==> src/rtl/lif_sweep_scheduler.sv <==
// lif_sweep_scheduler
//   Shares one leaky-integrate-and-fire datapath across NUM_NEURONS neurons
//   whose {weight, potential} words live in an external single-port
//   synchronous RAM. It owns the tick timer and the sweep FSM, and it
//   arbitrates the RAM between the weight loader and the sweep.
//
//   Optional build macro: LIF_REFRACTORY_EN. When it is defined, a neuron
//   that fired in one sweep ignores its input spike in the next sweep.
//
// Ports
//   CLK, RESET           clock, synchronous active-high reset
//   enable               tick timer runs while high
//   threshold, spike_in  sampled when a sweep starts
//   load_valid/addr/data loader write request; load_ready accepts it
//   mem_addr/we/wdata    neuron RAM command; mem_rdata arrives 1 cycle later
//   spike_out            fire vector of the last completed sweep
//   spike_valid          high during DONE, when spike_out has just updated
//   busy, overrun        FSM not idle; sticky flag for a dropped tick
//   fsm_state            IDLE=0 READ=1 UPDATE=2 DONE=3
module lif_sweep_scheduler #(
  parameter int NUM_NEURONS = 8,
  parameter int ADDR_W      = 3,
  parameter int POT_W       = 8,
  parameter int TICK_PERIOD = 64,
  parameter int LEAK        = 1
) (
  input  logic                   CLK,
  input  logic                   RESET,
  input  logic                   enable,
  input  logic [POT_W-1:0]       threshold,
  input  logic [NUM_NEURONS-1:0] spike_in,
  input  logic                   load_valid,
  input  logic [ADDR_W-1:0]      load_addr,
  input  logic [2*POT_W-1:0]     load_data,
  output logic                   load_ready,
  output logic [ADDR_W-1:0]      mem_addr,
  output logic                   mem_we,
  output logic [2*POT_W-1:0]     mem_wdata,
  input  logic [2*POT_W-1:0]     mem_rdata,
  output logic [NUM_NEURONS-1:0] spike_out,
  output logic                   spike_valid,
  output logic                   busy,
  output logic                   overrun,
  output logic [1:0]             fsm_state
);

  localparam int CNT_W = (TICK_PERIOD > 1) ? $clog2(TICK_PERIOD) : 1;
  localparam logic [POT_W-1:0] LEAK_V = POT_W'(LEAK);

  typedef enum logic [1:0] {IDLE = 2'd0, READ = 2'd1, UPDATE = 2'd2, DONE = 2'd3} state_t;

  state_t                 state;
  logic [CNT_W-1:0]       tick_cnt;
  logic                   tick;
  logic [ADDR_W-1:0]      idx;
  logic [NUM_NEURONS-1:0] spk_l, fire_vec, fire_next;
  logic [POT_W-1:0]       thr_l;
`ifdef LIF_REFRACTORY_EN
  logic [NUM_NEURONS-1:0] refr;
`endif

  // ---------------- tick timer ----------------
  assign tick = enable && (tick_cnt == CNT_W'(TICK_PERIOD - 1));

  always_ff @(posedge CLK) begin
    if (RESET)       tick_cnt <= '0;
    else if (enable) tick_cnt <= tick ? '0 : tick_cnt + 1'b1;
  end

  // ---------------- LIF datapath ----------------
  logic [POT_W-1:0] w, p, addend, sat, leaked, s_new;
  logic [POT_W:0]   sum;
  logic             add_en, fire;

  always_comb begin
    {w, p} = mem_rdata;
`ifdef LIF_REFRACTORY_EN
    add_en = spk_l[idx] && !refr[idx];
`else
    add_en = spk_l[idx];
`endif
    addend = add_en ? w : '0;
    // one extra bit catches the carry for saturation
    sum    = {1'b0, p} + {1'b0, addend};
    sat    = sum[POT_W] ? '1 : sum[POT_W-1:0];
    leaked = (sat > LEAK_V) ? sat - LEAK_V : '0;
    fire   = (leaked >= thr_l);
    s_new  = fire ? '0 : leaked;
    fire_next = fire_vec | (NUM_NEURONS'(fire) << idx);
  end

  // ---------------- memory port ----------------
  // A tick has priority over the loader; the loader simply retries.
  assign load_ready = !RESET && (state == IDLE) && !tick;

  always_comb begin
    mem_addr  = '0;
    mem_we    = 1'b0;
    mem_wdata = '0;
    case (state)
      IDLE: if (load_valid && load_ready) begin
        mem_we    = 1'b1;
        mem_addr  = load_addr;
        mem_wdata = load_data;
      end
      READ: mem_addr = idx;
      UPDATE: begin
        // RESET aborts the sweep before this cycle's write lands
        mem_we    = !RESET;
        mem_addr  = idx;
        mem_wdata = {w, s_new};
      end
      default: ;
    endcase
  end

  // ---------------- sweep FSM ----------------
  always_ff @(posedge CLK) begin
    if (RESET) begin
      state       <= IDLE;
      idx         <= '0;
      spk_l       <= '0;
      thr_l       <= '0;
      fire_vec    <= '0;
      spike_out   <= '0;
      spike_valid <= 1'b0;
      overrun     <= 1'b0;
`ifdef LIF_REFRACTORY_EN
      refr        <= '0;
`endif
    end else begin
      spike_valid <= 1'b0;
      if (tick && state != IDLE) overrun <= 1'b1;
      case (state)
        IDLE: if (tick) begin
          spk_l <= spike_in;
          thr_l <= threshold;
          idx   <= '0;
          state <= READ;
        end
        READ: state <= UPDATE;
        UPDATE: begin
          fire_vec <= fire_next;
          if (idx == ADDR_W'(NUM_NEURONS - 1)) begin
            // publish on entry to DONE so spike_out and spike_valid
            // are both visible during the DONE cycle
            spike_out   <= fire_next;
            spike_valid <= 1'b1;
            state       <= DONE;
          end else begin
            idx   <= idx + 1'b1;
            state <= READ;
          end
        end
        DONE: begin
`ifdef LIF_REFRACTORY_EN
          refr <= fire_vec;
`endif
          fire_vec <= '0;
          state    <= IDLE;
        end
        default: state <= IDLE;
      endcase
    end
  end

  assign busy      = (state != IDLE);
  assign fsm_state = state;

endmodule
==> config.mk <==
export PLATFORM = ihp-sg13g2
export DESIGN_NAME = lif_sweep_scheduler
export DESIGN_NICKNAME = d
export VERILOG_FILES = /design/src/rtl/lif_sweep_scheduler.sv
export SDC_FILE = /design/constraint.sdc
export NUM_CORES = 1
export LEC_CHECK = 0
export BUFFER_PORTS_ARGS = -buffer_cell sg13g2_buf_2
export CORE_ASPECT_RATIO = 1.2
export CORE_MARGIN = 20
export CORE_UTILIZATION = 57
export CTS_CLUSTER_SIZE = 5
export DETAILED_ROUTE_END_ITERATION = 16
export GPL_ROUTABILITY_DRIVEN = 0
export GPL_TIMING_DRIVEN = 0
export PLACE_DENSITY = 0.83
export RECOVER_POWER = 100
export SETUP_SLACK_MARGIN = 0.02
export SYNTH_ARGS = -nofsm -noshare
export SYNTH_HDL_FRONTEND = slang
export SYNTH_SLANG_ARGS = --single-unit
==> constraint.sdc <==
create_clock -name CLK -period 3.8 [get_ports CLK]
set_input_delay 0.57 -clock CLK [delete_from_list [all_inputs] [get_ports CLK]]
set_output_delay 0.57 -clock CLK [all_outputs]
set_load 0.01 [all_outputs]
## After elaboration in Yosys (flattened, before gate mapping)

Cells that the tools add are included.

- Bitwise gates (word level): 2
- Reduce and logical (&&, ||, !) cells: 16
- Shift operators: 1
- Add/subtract/negate cells: 4
- Mux-type cells: 21
- Equal/unequal tests: 7
- $lt $le $gt $ge: 3

Operators by type and width:

| cell | count |
|---|---|
| two-way mux 8 bit | 4 |
| case mux 16 bit (2 select lines) | 1 |
| two-way mux 16 bit | 1 |
| case mux 8 bit (2 select lines) | 1 |
| case mux 3 bit (2 select lines) | 2 |
| adder 8 x 8 -> 9 bit | 1 |
| two-way mux 3 bit | 3 |
| >= comparator 8 bit | 1 |
| > comparator 8 x 1 -> 1 bit, second input constant | 1 |
| bitwise OR 8 bit | 1 |
| case mux 2 bit (4 select lines) | 1 |
| left shift 1 x 3 -> 8 bit | 1 |
| subtractor 8 x 1 -> 8 bit, second input constant | 1 |
| adder 6 x 1 -> 6 bit, second input constant | 1 |
| == test 6 bit, second input constant | 1 |
| two-way mux 6 bit | 1 |
| nonzero test 2 bit | 3 |
| logical AND 1 bit | 5 |
| == test 2 bit, second input constant | 2 |
| < comparator 3 x 4 -> 1 bit, second input constant | 1 |
| two-way mux 2 bit | 2 |
| != test 2 bit, second input constant | 2 |
| AND reduction 2 bit | 2 |
| OR reduction 2 bit | 2 |
| other kinds (10) | 13 |

- Word-level logic and storage cells: 63
- Output and inout port bits: 34
- Flip-flop bits (word level): 45
- Input port bits: 55

## Depth between registers and ports, before layout

Gate-level depths: netlist (run 1).

- Depth after elaboration: 11
- Depth in mapped cells: 18

## Worst setup path after synthesis (run 1)

No wires, ideal clock.

- Path kind: input port to output port
- Start point: in mem_rdata[5]
- End point: out mem_wdata[1]
- Arrival time: 2.535 ns
- Cell stages on the path: 16
- Path slack: 0.695 ns
- Data required time: 3.230 ns
- Cell sequence: buf_4 nand2_1 and3_1 buf_1 nand4_1 a221oi_1 a21oi_2 nor2_2 a21o_1 nand4_1 a221oi_1 o21ai_1 nor3_1 a22oi_1 buf_4 o21ai_1

- Word-level cells in the longest chain between the ends: 7

RTL lines:

| item | line | source |
|---|---|---|
| from (decl) | 39 | `input logic [2*POT_W-1:0] mem_rdata,` |
| adder 8 x 8 -> 9 bit * | 84 | `sum = {1'b0, p} + {1'b0, addend};` |
| two-way mux 8 bit * | 85 | `sat = sum[POT_W] ? '1 : sum[POT_W-1:0];` |
| subtractor 8 x 1 -> 8 bit / > comparator 8 x 1 -> 1 bit (equally long branches) | 86 | `leaked = (sat > LEAK_V) ? sat - LEAK_V : '0;` |
| two-way mux 8 bit * | 86 |  |
| >= comparator 8 bit | 87 | `fire = (leaked >= thr_l);` |
| two-way mux 8 bit * | 88 | `s_new = fire ? '0 : leaked;` |
| case mux 16 bit (2 select lines) * | 100 | `case (state)` |
| to (decl) | 38 | `output logic [2*POT_W-1:0] mem_wdata,` |

Every way passes the cells marked *; elsewhere a longest branch is shown, timed or not.

## Worst setup path in the final report (run 1)

- Start point: in mem_rdata[9]
- End point: out mem_wdata[3]

- Word-level cells in the longest chain between the ends: 8

RTL lines:

| item | line | source |
|---|---|---|
| two-way mux 8 bit * | 82 | `addend = add_en ? w : '0;` |
| adder 8 x 8 -> 9 bit * | 84 |  |
| two-way mux 8 bit * | 85 |  |
| subtractor 8 x 1 -> 8 bit / > comparator 8 x 1 -> 1 bit (equally long branches) | 86 |  |
| two-way mux 8 bit * | 86 |  |
| >= comparator 8 bit | 87 |  |
| two-way mux 8 bit * | 88 |  |
| case mux 16 bit (2 select lines) * | 100 |  |

Marks and branches as above.

==> metrics.md, run 1 <==
| Metric | Value |
|---|---|
| Share of total power consumed by net switching | 0.1887 |
| Number of cells produced by synthesis | 518 |
| Crit path max-delay family | compound AO/OA/AOI/OAI gates |
| Post-route DRC violation count | 0 |
| Unrepaired setup endpoints after global routing | yes |
| CTS clock-pin slew for the worst setup and hold paths | 40 ps |
| Post-Synthesis Mean Instance Area | 12.91 µm² |
| H-tree levels | 3 |
| Hold Path Origin | fire_vec[4] |
| Worst min-delay path endpoint | fire_vec[4] |
| Core area | 11160 µm² |
| Row count | 30 |
| Diode count | 0 |
| Sequential element share of the synthesized area | 0.3297 |
| Vias per inst | 6.115 |
| HPWL after detailed placement | 13.22 mm |
| Portion of total power attributed to sequential cells | 0.660 |
| Area of all placed cells without fillers | 8738 µm² |
| Highest ir drop seen on vdd | 0.001732 V |
| Grt total ovfl | 0 |
| P&R area growth vs syn | 30.66% |
| Die W | 138.9 µm |
| Crit path cell chain | buf_2, buf_4, buf_4, a22oi_1, o21ai_1, and3_2, mux2_1, xnor2_1, nand4_1, mux2_2, a221oi_1, buf_1, nand2_2, o21ai_1, o21ai_1, a22oi_1, buf_4, o21ai_1, buf_2 |
| Slew at the pin with the worst max-slew slack | 329.5 ps |
| DP Area | 7949 µm² |
| Max FO, Critical Path | 8 |
| Pre-CTS setup slack | -86.24 ps |
| Number of buffers on the longest clock path | 2 |
| Final cell utilization of the core | 0.7831 |
| Initial core utilization | 0.5993 |
| Startpoint of the lowest-slack register-to-register path | idx[2] |
| Cell variety after synth | 37 |
| Post-synthesis instance area | 6688 µm² |
| Worst EP required | 3230 ps |
| Num tapcells | 0 |
| Share of power burned in combinational logic | 0.142 |
| Layout net count | 796 |
| Tightest Hold Check Type | reg -> reg |
| Relative slew slack | 0.8686 |
| Sum of routed wire length over all layers | 17.54 mm |
| Kind of end point of the critical path | output port |
| Cell at the root of the clock tree | buf_4 |
| Worst path max stage delay | 220 ps |
| Hold WS | 291.2 ps |
| PD cells | 111.3 nW/µm² |
| Wire length per cell | 23.64 µm |
| Slew Limit Fails | 0 |
| Result of the run | complete, no violations |
| CTS tree | done |
| Number of max-fanout violations in the final report | 0 |
| R2R Path End | spike_out[7] |
| Insertion delay to the later sink of the worst-skew pair | 230 ps |
| Via count | 4537 |
| Overall track demand over capacity in global routing | 0.1013 |
| Static leakage power | 199.1 nW |
| Die height | 158.7 µm |
| Combined buffer and inverter count along the critical path | 6 |
| Internal power summed over all cells | 0.7888 mW |
| Placed Cells | 671 |
| Detailed Route Iter0 Violations | 412 |
| I/O pin count | 89 |
| Area enclosed by the die boundary | 22030 µm² |
| Most common cell on crit path | o21ai_1 |
| Worst Path Class, Setup | in -> out |
| Final hold violations | 0 |
| Clock tree sinks | 45 |
| Slowest cell on the critical path | and3_2 |
| Antenna violations before repair | 0 |
| Reg2Reg Depth | 33 |
| Final number of setup-violating endpoints | 0 |
| Max-cap violation count | 0 |
| Count of input and output buffers | 83 |
| Switching pwr | 0.1835 mW |
| R2R Setup Slk | 180 ps |
| Seq cells post-synth | 45 |
| Global-route wire length before repair | 25.91 mm |
| Drt first pass iters | 5 |
| Worst clock skew on the final layout | 5.523 ps |
| Pin count of the biggest net entering global routing | 9 |
| Period Utilization, post-route | 0.9930 |
| Crit path setup slack, layout | 26.49 ps |
| Max Fclk | 265.0 MHz |
| Number of global-route vias before repair | 4117 |
| Final cell count without fillers | 742 |
| Remaining antenna violation count | 0 |
| Cts bufs inserted | 9 |
| Arrival time at the worst endpoint | 3200 ps |
| Clock share of power | 0.198 |
| Cells on Worst Hold Path | 2 |
| Number of warnings reported in the yosys synthesis log | 1 |
| Type of origin of the critical path | input pin |
| Fraction of final layout cells with drive strength greater than 1 | 0.1563 |
| Final critical delay including setup and external delays | 3774 ps |
-- cell usage after synthesis (all sizes together) --
cell type / count / area, µm²
a21o: 14 / 179.6
a21oi: 49 / 455.4
a221oi: 12 / 174.2
a22oi: 22 / 238.7
and2: 16 / 145.2
and3: 13 / 165.1
and4: 1 / 14.52
buf: 40 / 433.6
dfrbpq: 45 / 2204
inv: 31 / 168.7
mux2: 7 / 128.8
mux4: 1 / 38.10
nand2: 95 / 689.5
nand2b: 10 / 96.16
nand3: 16 / 145.2
nand3b: 3 / 38.10
nand4: 8 / 87.09
nor2: 35 / 257.6
nor2b: 9 / 81.65
nor3: 17 / 161.5
nor4: 3 / 32.66
o21ai: 41 / 372.0
or2: 8 / 72.58
or3: 3 / 38.10
tiehi: 1 / 7.258
xnor2: 11 / 159.7
xor2: 7 / 101.6
-- kinds of logic (layout without fill, tap and decap cells) --
family / Yosys count / count (layout) / synth area share
muxes: 8 / 8 / 0.02496
xor gates and xnor gates: 18 / 18 / 0.03907
other: 1 / 45 / 0.001085
and+or+nand+nor: 237 / 237 / 0.3028
DFF: 45 / 45 / 0.3297
buffers and inverters: 71 / 251 / 0.09008
AOI/OAI and AO/OA: 138 / 138 / 0.2123
-- stage by stage --
step	power, mW	setup TNS [ps]
after floorplan	0.7288	0
after CTS	0.9658	0
after detailed placement	0.7762	-475.1
after global routing	1.007	-1092
after global placement	0.7686	0
final	0.9726	0
-- worst min-delay path, stage by stage (launching register included) --
cell	delay [ps]
dfrbpq_1	180
nand2_1	40
o21ai_1	40
-- layer usage --
layer   vias to the layer above  GRT usage  wire (µm)
Metal1                     2214          -          -
Metal2                     2017     0.2867       8954
Metal3                      306     0.1334       6742
Metal4                        0   0.003933       1843
Metal5                        -          0          0
-- flip-flops by register name, summed over array words and instances, names as in the netlist --
signal       count
fire_vec         8
spike_out        8
spk_l            8
thr_l            8
tick_cnt         6
idx              3
fsm_state        2
overrun          1
spike_valid      1
-- power by group through the flow --
stage	Clock [mW]	Combinational [mW]	Sequential, mW
after CTS	0.196	0.128	0.642
final	0.193	0.138	0.642
after global routing	0.216	0.149	0.641
after global placement	0	0.118	0.650
after floorplan	0	0.0784	0.650
after detailed placement	0	0.126	0.651
-- how the worst max path moves through the flow --
stage | from | end | slack (ps) | cells past startpoint
floorplan | mem_rdata[5] | mem_wdata[1] | 690 | 16
global placement | mem_rdata[9] | mem_wdata[1] | 220 | 18
detailed placement | idx[2] | mem_wdata[3] | -90 | 21
CTS | idx[2] | mem_wdata[3] | 10 | 20
global route | mem_rdata[9] | mem_wdata[3] | -130 | 19
finish | mem_rdata[9] | mem_wdata[3] | 30 | 19
-- cell usage in the layout (no fill, tap or decap), types with 13 or more instances in the layout --
master,Yosys,layout
a21o_1,13,13
buf_1,21,119
nand3_1,16,16
inv_1,31,34
tiehi,1,45
buf_2,8,69
a21oi_1,47,45
buf_4,8,19
nor2_1,34,33
nand2_1,95,92
and2_1,16,14
o21ai_1,41,41
nor3_1,16,15
a22oi_1,22,22
dfrbpq_1,45,44
-- layout make-up --
type,count,area [µm²]
repair buffers,170,1519
multi-input cells,401,3910
inverters,31,168.7
flip-flops and latches,45,2206
clock inverters,3,16.33
plain buffers,38,460.9
clock buffers,9,130.6
tie cells,45,326.6
fillers,534,2420
-- repair_timing --
| action | in CTS | in global routing |
|---|---|---|
| hold buffers | 0 | 0 |
| setup buffers | 22 | 41 |
| setup endpoints to repair | 8 | 17 |
| resized for setup | 7 | 30 |
| pin swaps | 5 | 24 |
| cloned | 0 | 0 |
No activity file was read; power rests on OpenSTA's default activity.
==> inputs of run 2 (changes only) <==
CORE_UTILIZATION = 50   (was 57)
PLACE_DENSITY = 0.74   (was 0.83)
==> metrics.md, run 2 (same netlist as run 1, synthesis figures left out) <==
| Metric | Value |
|---|---|
| Arrival time at the worst endpoint | 3070 ps (-130 ps) |
| Period Utilization, post-route | 0.9573 (-0.03572) |
| Final number of setup-violating endpoints | 0 (unchanged) |
| Remaining antenna violation count | 0 (unchanged) |
| Max-cap violation count | 0 (unchanged) |
| Share of power burned in combinational logic | 0.145 (+0.003) |
| Via count | 4241 (-6.5%) |
| Reg2Reg Depth | 33 (unchanged) |
| Static leakage power | 296.9 nW (+49%) |
| Number of buffers on the longest clock path | 2 (unchanged) |
| Type of origin of the critical path | input pin |
| Final cell utilization of the core | 0.6707 (-0.1124) |
| Portion of total power attributed to sequential cells | 0.658 (-0.002) |
| Initial core utilization | 0.5260 (-0.07338) |
| Global-route wire length before repair | 25.92 mm (about the same) |
| Num tapcells | 0 (unchanged) |
| Slew at the pin with the worst max-slew slack | 326.0 ps (-3.574 ps) |
| Sum of routed wire length over all layers | 16.70 mm (-4.8%) |
| Final critical delay including setup and external delays | 3638 ps (-135.7 ps) |
| Layout net count | 779 (-2.1%) |
| Worst clock skew on the final layout | 3.731 ps (-1.792 ps) |
| CTS clock-pin slew for the worst setup and hold paths | 40 ps (about the same) |
| Row count | 32 (+6.7%) |
| Final cell count without fillers | 725 (-2.3%) |
| Crit path cell chain | buf_16, buf_8, buf_16, a22oi_1, o21ai_1, buf_1, and3_1, buf_8, mux2_1, xnor2_1, xor2_1, and2_1, nand4_1, a221oi_1, o21ai_1, nor3_1, a22oi_1, buf_4, o21ai_1, buf_2 |
| Cells on Worst Hold Path | 2 (unchanged) |
| Crit path max-delay family | compound AO/OA/AOI/OAI gates |
| Pin count of the biggest net entering global routing | 9 (unchanged) |
| Max Fclk | 274.9 MHz (+3.7%) |
| Slew Limit Fails | 0 (unchanged) |
| Highest ir drop seen on vdd | 0.002465 V (+42%) |
| Final hold violations | 0 (unchanged) |
| Number of cells on the critical path | 20 (+1) |
| I/O pin count | 89 (unchanged) |
| Area enclosed by the die boundary | 24270 µm² (+10%) |
| Die W | 145.6 µm (+4.8%) |
| Setup TNS | 0 ps (unchanged) |
| Kind of end point of the critical path | output port |
| CTS tree | done |
| Core area | 12720 µm² (+14%) |
| Grt total ovfl | 0 (unchanged) |
| Commonest cells after routing, fill and taps aside | buf_1 (109), nand2_1 (95), buf_2 (63) |
| Clock tree sinks | 45 (unchanged) |
| Share of total power consumed by net switching | 0.1857 (-0.002977) |
| P&R area growth vs syn | 27.51% |
| Most common cell on crit path | o21ai_1 |
| Vias per inst | 5.850 (-4.3%) |
| Cell at the root of the clock tree | buf_4 |
| Diode count | 0 (unchanged) |
| Count of input and output buffers | 83 (unchanged) |
| Worst EP required | 3230 ps (about the same) |
| PD cells | 114.5 nW/µm² (+2.8%) |
| CP startpoint | mem_rdata[9] |
| Cts bufs inserted | 9 (unchanged) |
| Max FO, Critical Path | 6 (-2) |
| H-tree levels | 3 (unchanged) |
| Tightest Hold Check Type | reg -> reg |
| Worst Path Class, Setup | in -> out |
| Hold Path Origin | fire_vec[4] |
| Slowest cell on the critical path | a221oi_1 |
| Fraction of final layout cells with drive strength greater than 1 | 0.1379 (-0.01840) |
| Die height | 166.7 µm (+5.1%) |
| Detailed Route Iter0 Violations | 297 (-28%) |
| Internal power summed over all cells | 0.7945 mW (+0.71%) |
| Number of global-route vias before repair | 4022 (-2.3%) |
| Relative slew slack | 0.8700 (+0.001425) |
| R2R Path End | spike_out[7] |
| Placed Cells | 671 (unchanged) |
| Number of max-fanout violations in the final report | 0 (unchanged) |
| Post-route DRC violation count | 0 (unchanged) |
| Combined buffer and inverter count along the critical path | 7 (+1) |
| Worst min-delay path endpoint | fire_vec[4] |
| Commonest non-fill, non-tap cell in the layout | buf_1 |
| Drt first pass iters | 4 (-1) |
| Switching pwr | 0.1813 mW (-1.2%) |
| Clock share of power | 0.197 (about the same) |
| Antenna violations before repair | 0 (unchanged) |
| Result of the run | complete, no violations |
| Startpoint of the lowest-slack register-to-register path | idx[2] |
| Overall track demand over capacity in global routing | 0.09182 (-0.009456) |
| R2R Setup Slk | 220 ps (+40 ps) |
| Wire length per cell | 23.03 µm (-2.6%) |
| Worst path max stage delay | 210 ps (about the same) |
| Final total power | 0.9760 mW (+0.36%) |
| HPWL after detailed placement | 13.55 mm (+2.5%) |
| Insertion delay to the later sink of the worst-skew pair | 220 ps (about the same) |
[run 2: cell count changes in the layout (fill, tap and decap cells not counted), moves of 2 or more]
cell     delta
buf_1      -10
a21oi_1     +2
buf_16      -2
nand2_2     -3
buf_2       -6
buf_8       +2
and2_1      +2
nand2_1     +3
a21oi_2     -2
and2_2      -2
[run 2: worst reg2reg max path, delay by kind of cell, from the launching register on]
kind / cells / stage delay (ps)
AND/OR/NAND/NOR: 5 / 470
buffers and inverters: 20 / 1540
AO/OA/AOI/OAI: 5 / 650
multiplexers: 3 / 550
flip-flops: 1 / 210
[run 2: timing repair]
item | CTS | global route
hold buffers | 0 | 0
hold endpoints to repair | 0 | 0
setup buffers | 20 | 25
resized for setup | 6 | 24
setup endpoints to repair | 8 | 17
pin swaps | 5 | 16
[run 2: final cells by class]
type / instances / area (µm²)
Sequential cell: 45 / 2206
Buffer: 40 / 455.4
Timing Repair Buffer: 151 / 1339
Fill cell: 718 / 4188
Inverter: 31 / 168.7
Multi-Input combinational cell: 401 / 3885
Clock buffer: 9 / 130.6
Clock inverter: 3 / 16.33
Tie cell: 45 / 326.6
[run 2: worst max path at each step]
| stage | to | slack [ps] |
|---|---|---|
| after CTS | mem_wdata[1] | 30 |
| after floorplan | mem_wdata[1] | 690 |
| final | mem_wdata[1] | 160 |
| after detailed placement | mem_wdata[1] | -80 |
| after global routing | mem_wdata[6] | -50 |
| after global placement | mem_wdata[1] | 210 |
[run 2: power groups by stage]
stage          clock [mW]  sequential, mW  combinational (mW)
3_5_place_dp            0           0.651               0.127
2_1_floorplan           0           0.650              0.0784
6_report            0.192           0.642               0.142
3_3_place_gp            0           0.650               0.119
5_1_grt             0.219           0.641               0.156
4_1_cts             0.200           0.642               0.130
[run 2: metrics by stage]
step	hold slack, ps	worst slack (ps)	instance area, µm²
finish	289.9	162.2	8528
global route	301.9	-45.91	8528
CTS	288.5	27.31	8257
detailed placement	276.9	-75.99	7949
global placement	270.1	210.5	7760
floorplan	262.3	694.9	7007
[run 2: per-layer routing]
layer,track usage,up-vias,wire [µm]
Metal1,-,2180,-
Metal4,0.0007500,0,1283
Metal3,0.1235,188,6295
Metal2,0.2599,1873,9118
Metal5,0,-,0
==> inputs of run 3 (changes only) <==
PLACE_DENSITY = 0.77   (was 0.74)
SLEW_MARGIN = 20   (was not set)
clock period = 3.1 ns   (was 3.8 ns; I/O delays follow)
==> metrics.md, run 3 (same netlist as run 1, synthesis figures left out) <==
| Metric | Value |
|---|---|
| CP endpoint | mem_wdata[2] |
| Remaining antenna violation count | 0 (unchanged) |
| Count of input and output buffers | 83 (unchanged) |
| Tightest Hold Check Type | reg -> reg |
| Fraction of final layout cells with drive strength greater than 1 | 0.1582 (+0.02025) |
| Die W | 145.6 µm (unchanged) |
| Result of the run | finished with violations |
| I/O pin count | 89 (unchanged) |
| Highest ir drop seen on vdd | 0.002970 V (+21%) |
| Wire length per cell | 23.00 µm (-0.14%) |
| Max Fclk | 283.6 MHz |
| CTS tree | done |
| HPWL after detailed placement | 13.18 mm (-2.8%) |
| Hold WS | 288.9 ps (-1.053 ps) |
| Hold Path Origin | fire_vec[5] |
| Clock tree sinks | 45 (unchanged) |
| R2R Path End | spike_out[7] |
| CTS clock-pin slew for the worst setup and hold paths | 40 ps (about the same) |
| Vias per inst | 5.939 (+1.5%) |
| Layout net count | 781 (+0.26%) |
| Core area | 12720 µm² (unchanged) |
| Row count | 32 (unchanged) |
| Commonest non-fill, non-tap cell in the layout | buf_1 |
| Max FO, Critical Path | 8 (+2) |
| Drt first pass iters | 4 (unchanged) |
| Final number of setup-violating endpoints | 8 (+8) |
| PD cells | 138.6 nW/µm² (+21%) |
| Max-cap violation count | 0 (unchanged) |
| CP startpoint | mem_rdata[3] |
| Multi-input logic area | 3901 µm² (+0.42%) |
| Diode count | 0 (unchanged) |
| Final hold violations | 0 (unchanged) |
| Cts bufs inserted | 9 (unchanged) |
| Final total power | 1.191 mW (+22%) |
| Insertion delay to the later sink of the worst-skew pair | 230 ps (about the same) |
| Storage element area | 2206 µm² (unchanged) |
| Arrival time at the worst endpoint | 3060 ps (about the same) |
| Post-route DRC violation count | 0 (unchanged) |
| Die height | 166.7 µm (unchanged) |
| Detailed Route Iter0 Violations | 318 (+7.1%) |
| Num tapcells | 0 (unchanged) |
| Antenna violations before repair | 0 (unchanged) |
| Worst clock skew on the final layout | 5.481 ps (+1.750 ps) |
| Slew Limit Fails | 0 (unchanged) |
| Final cell count without fillers | 727 (+0.28%) |
| P&R area growth vs syn | 28.49% |
| Crit path setup slack, layout | -425.8 ps (-588.1 ps) |
| Worst EP required | 2630 ps (-600 ps) |
| H-tree levels | 3 (unchanged) |
| Fill cell count | 686 (-4.5%) |
| Cell at the root of the clock tree | buf_4 |
| Number of max-fanout violations in the final report | 0 (unchanged) |
| Grt total ovfl | 0 (unchanged) |
| Initial core utilization | 0.5260 (unchanged) |
| Startpoint of the lowest-slack register-to-register path | idx[2] |
| Final critical delay including setup and external delays | 3526 ps |
| R2R Setup Slk | 130 ps (-90 ps) |
| Overall track demand over capacity in global routing | 0.09320 (+0.001386) |
| Kind of end point of the critical path | output port |
| Post-CTS Hold Fix Bufs | 0 (unchanged) |
| Number of buffers on the longest clock path | 2 (unchanged) |
| Placed Cells | 671 (unchanged) |
| Area enclosed by the die boundary | 24270 µm² (unchanged) |
| Number of global-route vias before repair | 4205 (+4.5%) |
| Unrepaired setup endpoints after global routing | yes |
| Static leakage power | 298.7 nW (+0.61%) |
| Via count | 4318 (+1.8%) |
| Slew at the pin with the worst max-slew slack | 334.9 ps (+8.983 ps) |
| Relative slew slack | 0.8664 (-0.003583) |
| Commonest cells after routing, fill and taps aside | buf_1 (101), nand2_1 (93), buf_2 (74) |
| Period Utilization, post-route | 1.137 |
| Reg2Reg Depth | 23 (-30%) |
| Global-route wire length before repair | 26.43 mm (+2.0%) |
| Pin count of the biggest net entering global routing | 9 (unchanged) |
| Violated checks | setup timing |
| Sum of routed wire length over all layers | 16.72 mm (+0.14%) |
| Final cell utilization of the core | 0.6758 (+0.005137) |
| Type of origin of the critical path | input pin |
| Worst Path Class, Setup | in -> out |
## run 3: changes by cell type in the layout (fill, tap and decap cells not counted), sizes merged
| cell | change |
|---|---|
| buf | +2 |
## run 3: power by group
group / switching, mW / internal (mW)
Combinational: 0.0965 / 0.0744
Sequential: 0.00108 / 0.786
Clock: 0.123 / 0.110
## run 3: area by class of cell
| cell class | instances | share of cell area |
|---|---|---|
| flip-flops and latches | 45 | 0.2568 |
| repair buffers | 153 | 0.1601 |
| clock inverters | 3 | 0.001900 |
| tie cells | 45 | 0.03801 |
| plain buffers | 40 | 0.05448 |
| multi-input cells | 401 | 0.4540 |
| clock buffers | 9 | 0.01520 |
| inverters | 31 | 0.01964 |
## run 3: worst min-delay path by stage
stage	cells past startpoint	end
global placement	2	overrun
floorplan	2	fire_vec[3]
CTS	2	fire_vec[5]
finish	2	fire_vec[5]
global route	2	spike_out[2]
detailed placement	2	fire_vec[5]
## run 3: routing by layer
metal	share of wire	up-vias	track usage	routed length, µm
Metal5	0	-	0	0
Metal4	0.068	0	0.006563	1140
Metal2	0.55	1927	0.2597	9160
Metal1	-	2184	-	-
Metal3	0.38	207	0.1241	6420
## run 3: per-stage QoR
stage / setup slack (ps) / instance area (µm²) / TNS [ps]
global placement: -289.7 / 7760 / -1841
finish: -425.8 / 8593 / -3051
detailed placement: -682.6 / 7949 / -6991
CTS: -336.3 / 8680 / -4039
floorplan: 204.9 / 7007 / 0
global route: -611.9 / 8593 / -4528
## run 3: repair_timing
| item | 4_1_cts | 5_1_grt |
|---|---|---|
| pin swaps | 35 | 25 |
| gates resized for setup | 29 | 14 |
| setup endpoints to repair | 17 | 17 |
| setup buffers | 62 | 14 |
## run 3: critical path, stage by stage
cell and delay (ps):
buf_2 60, buf_2 80, buf_2 130, nor3_1 70, nor3_1 160, and3_1 170
buf_4 110, mux2_1 170, xnor2_1 140, buf_2 120, xor2_1 130, and2_2 140
nand4_1 120, a221oi_1 220, o21ai_1 180, o21ai_1 170, a22oi_1 120, buf_4 110
o21ai_1 90, buf_2 110
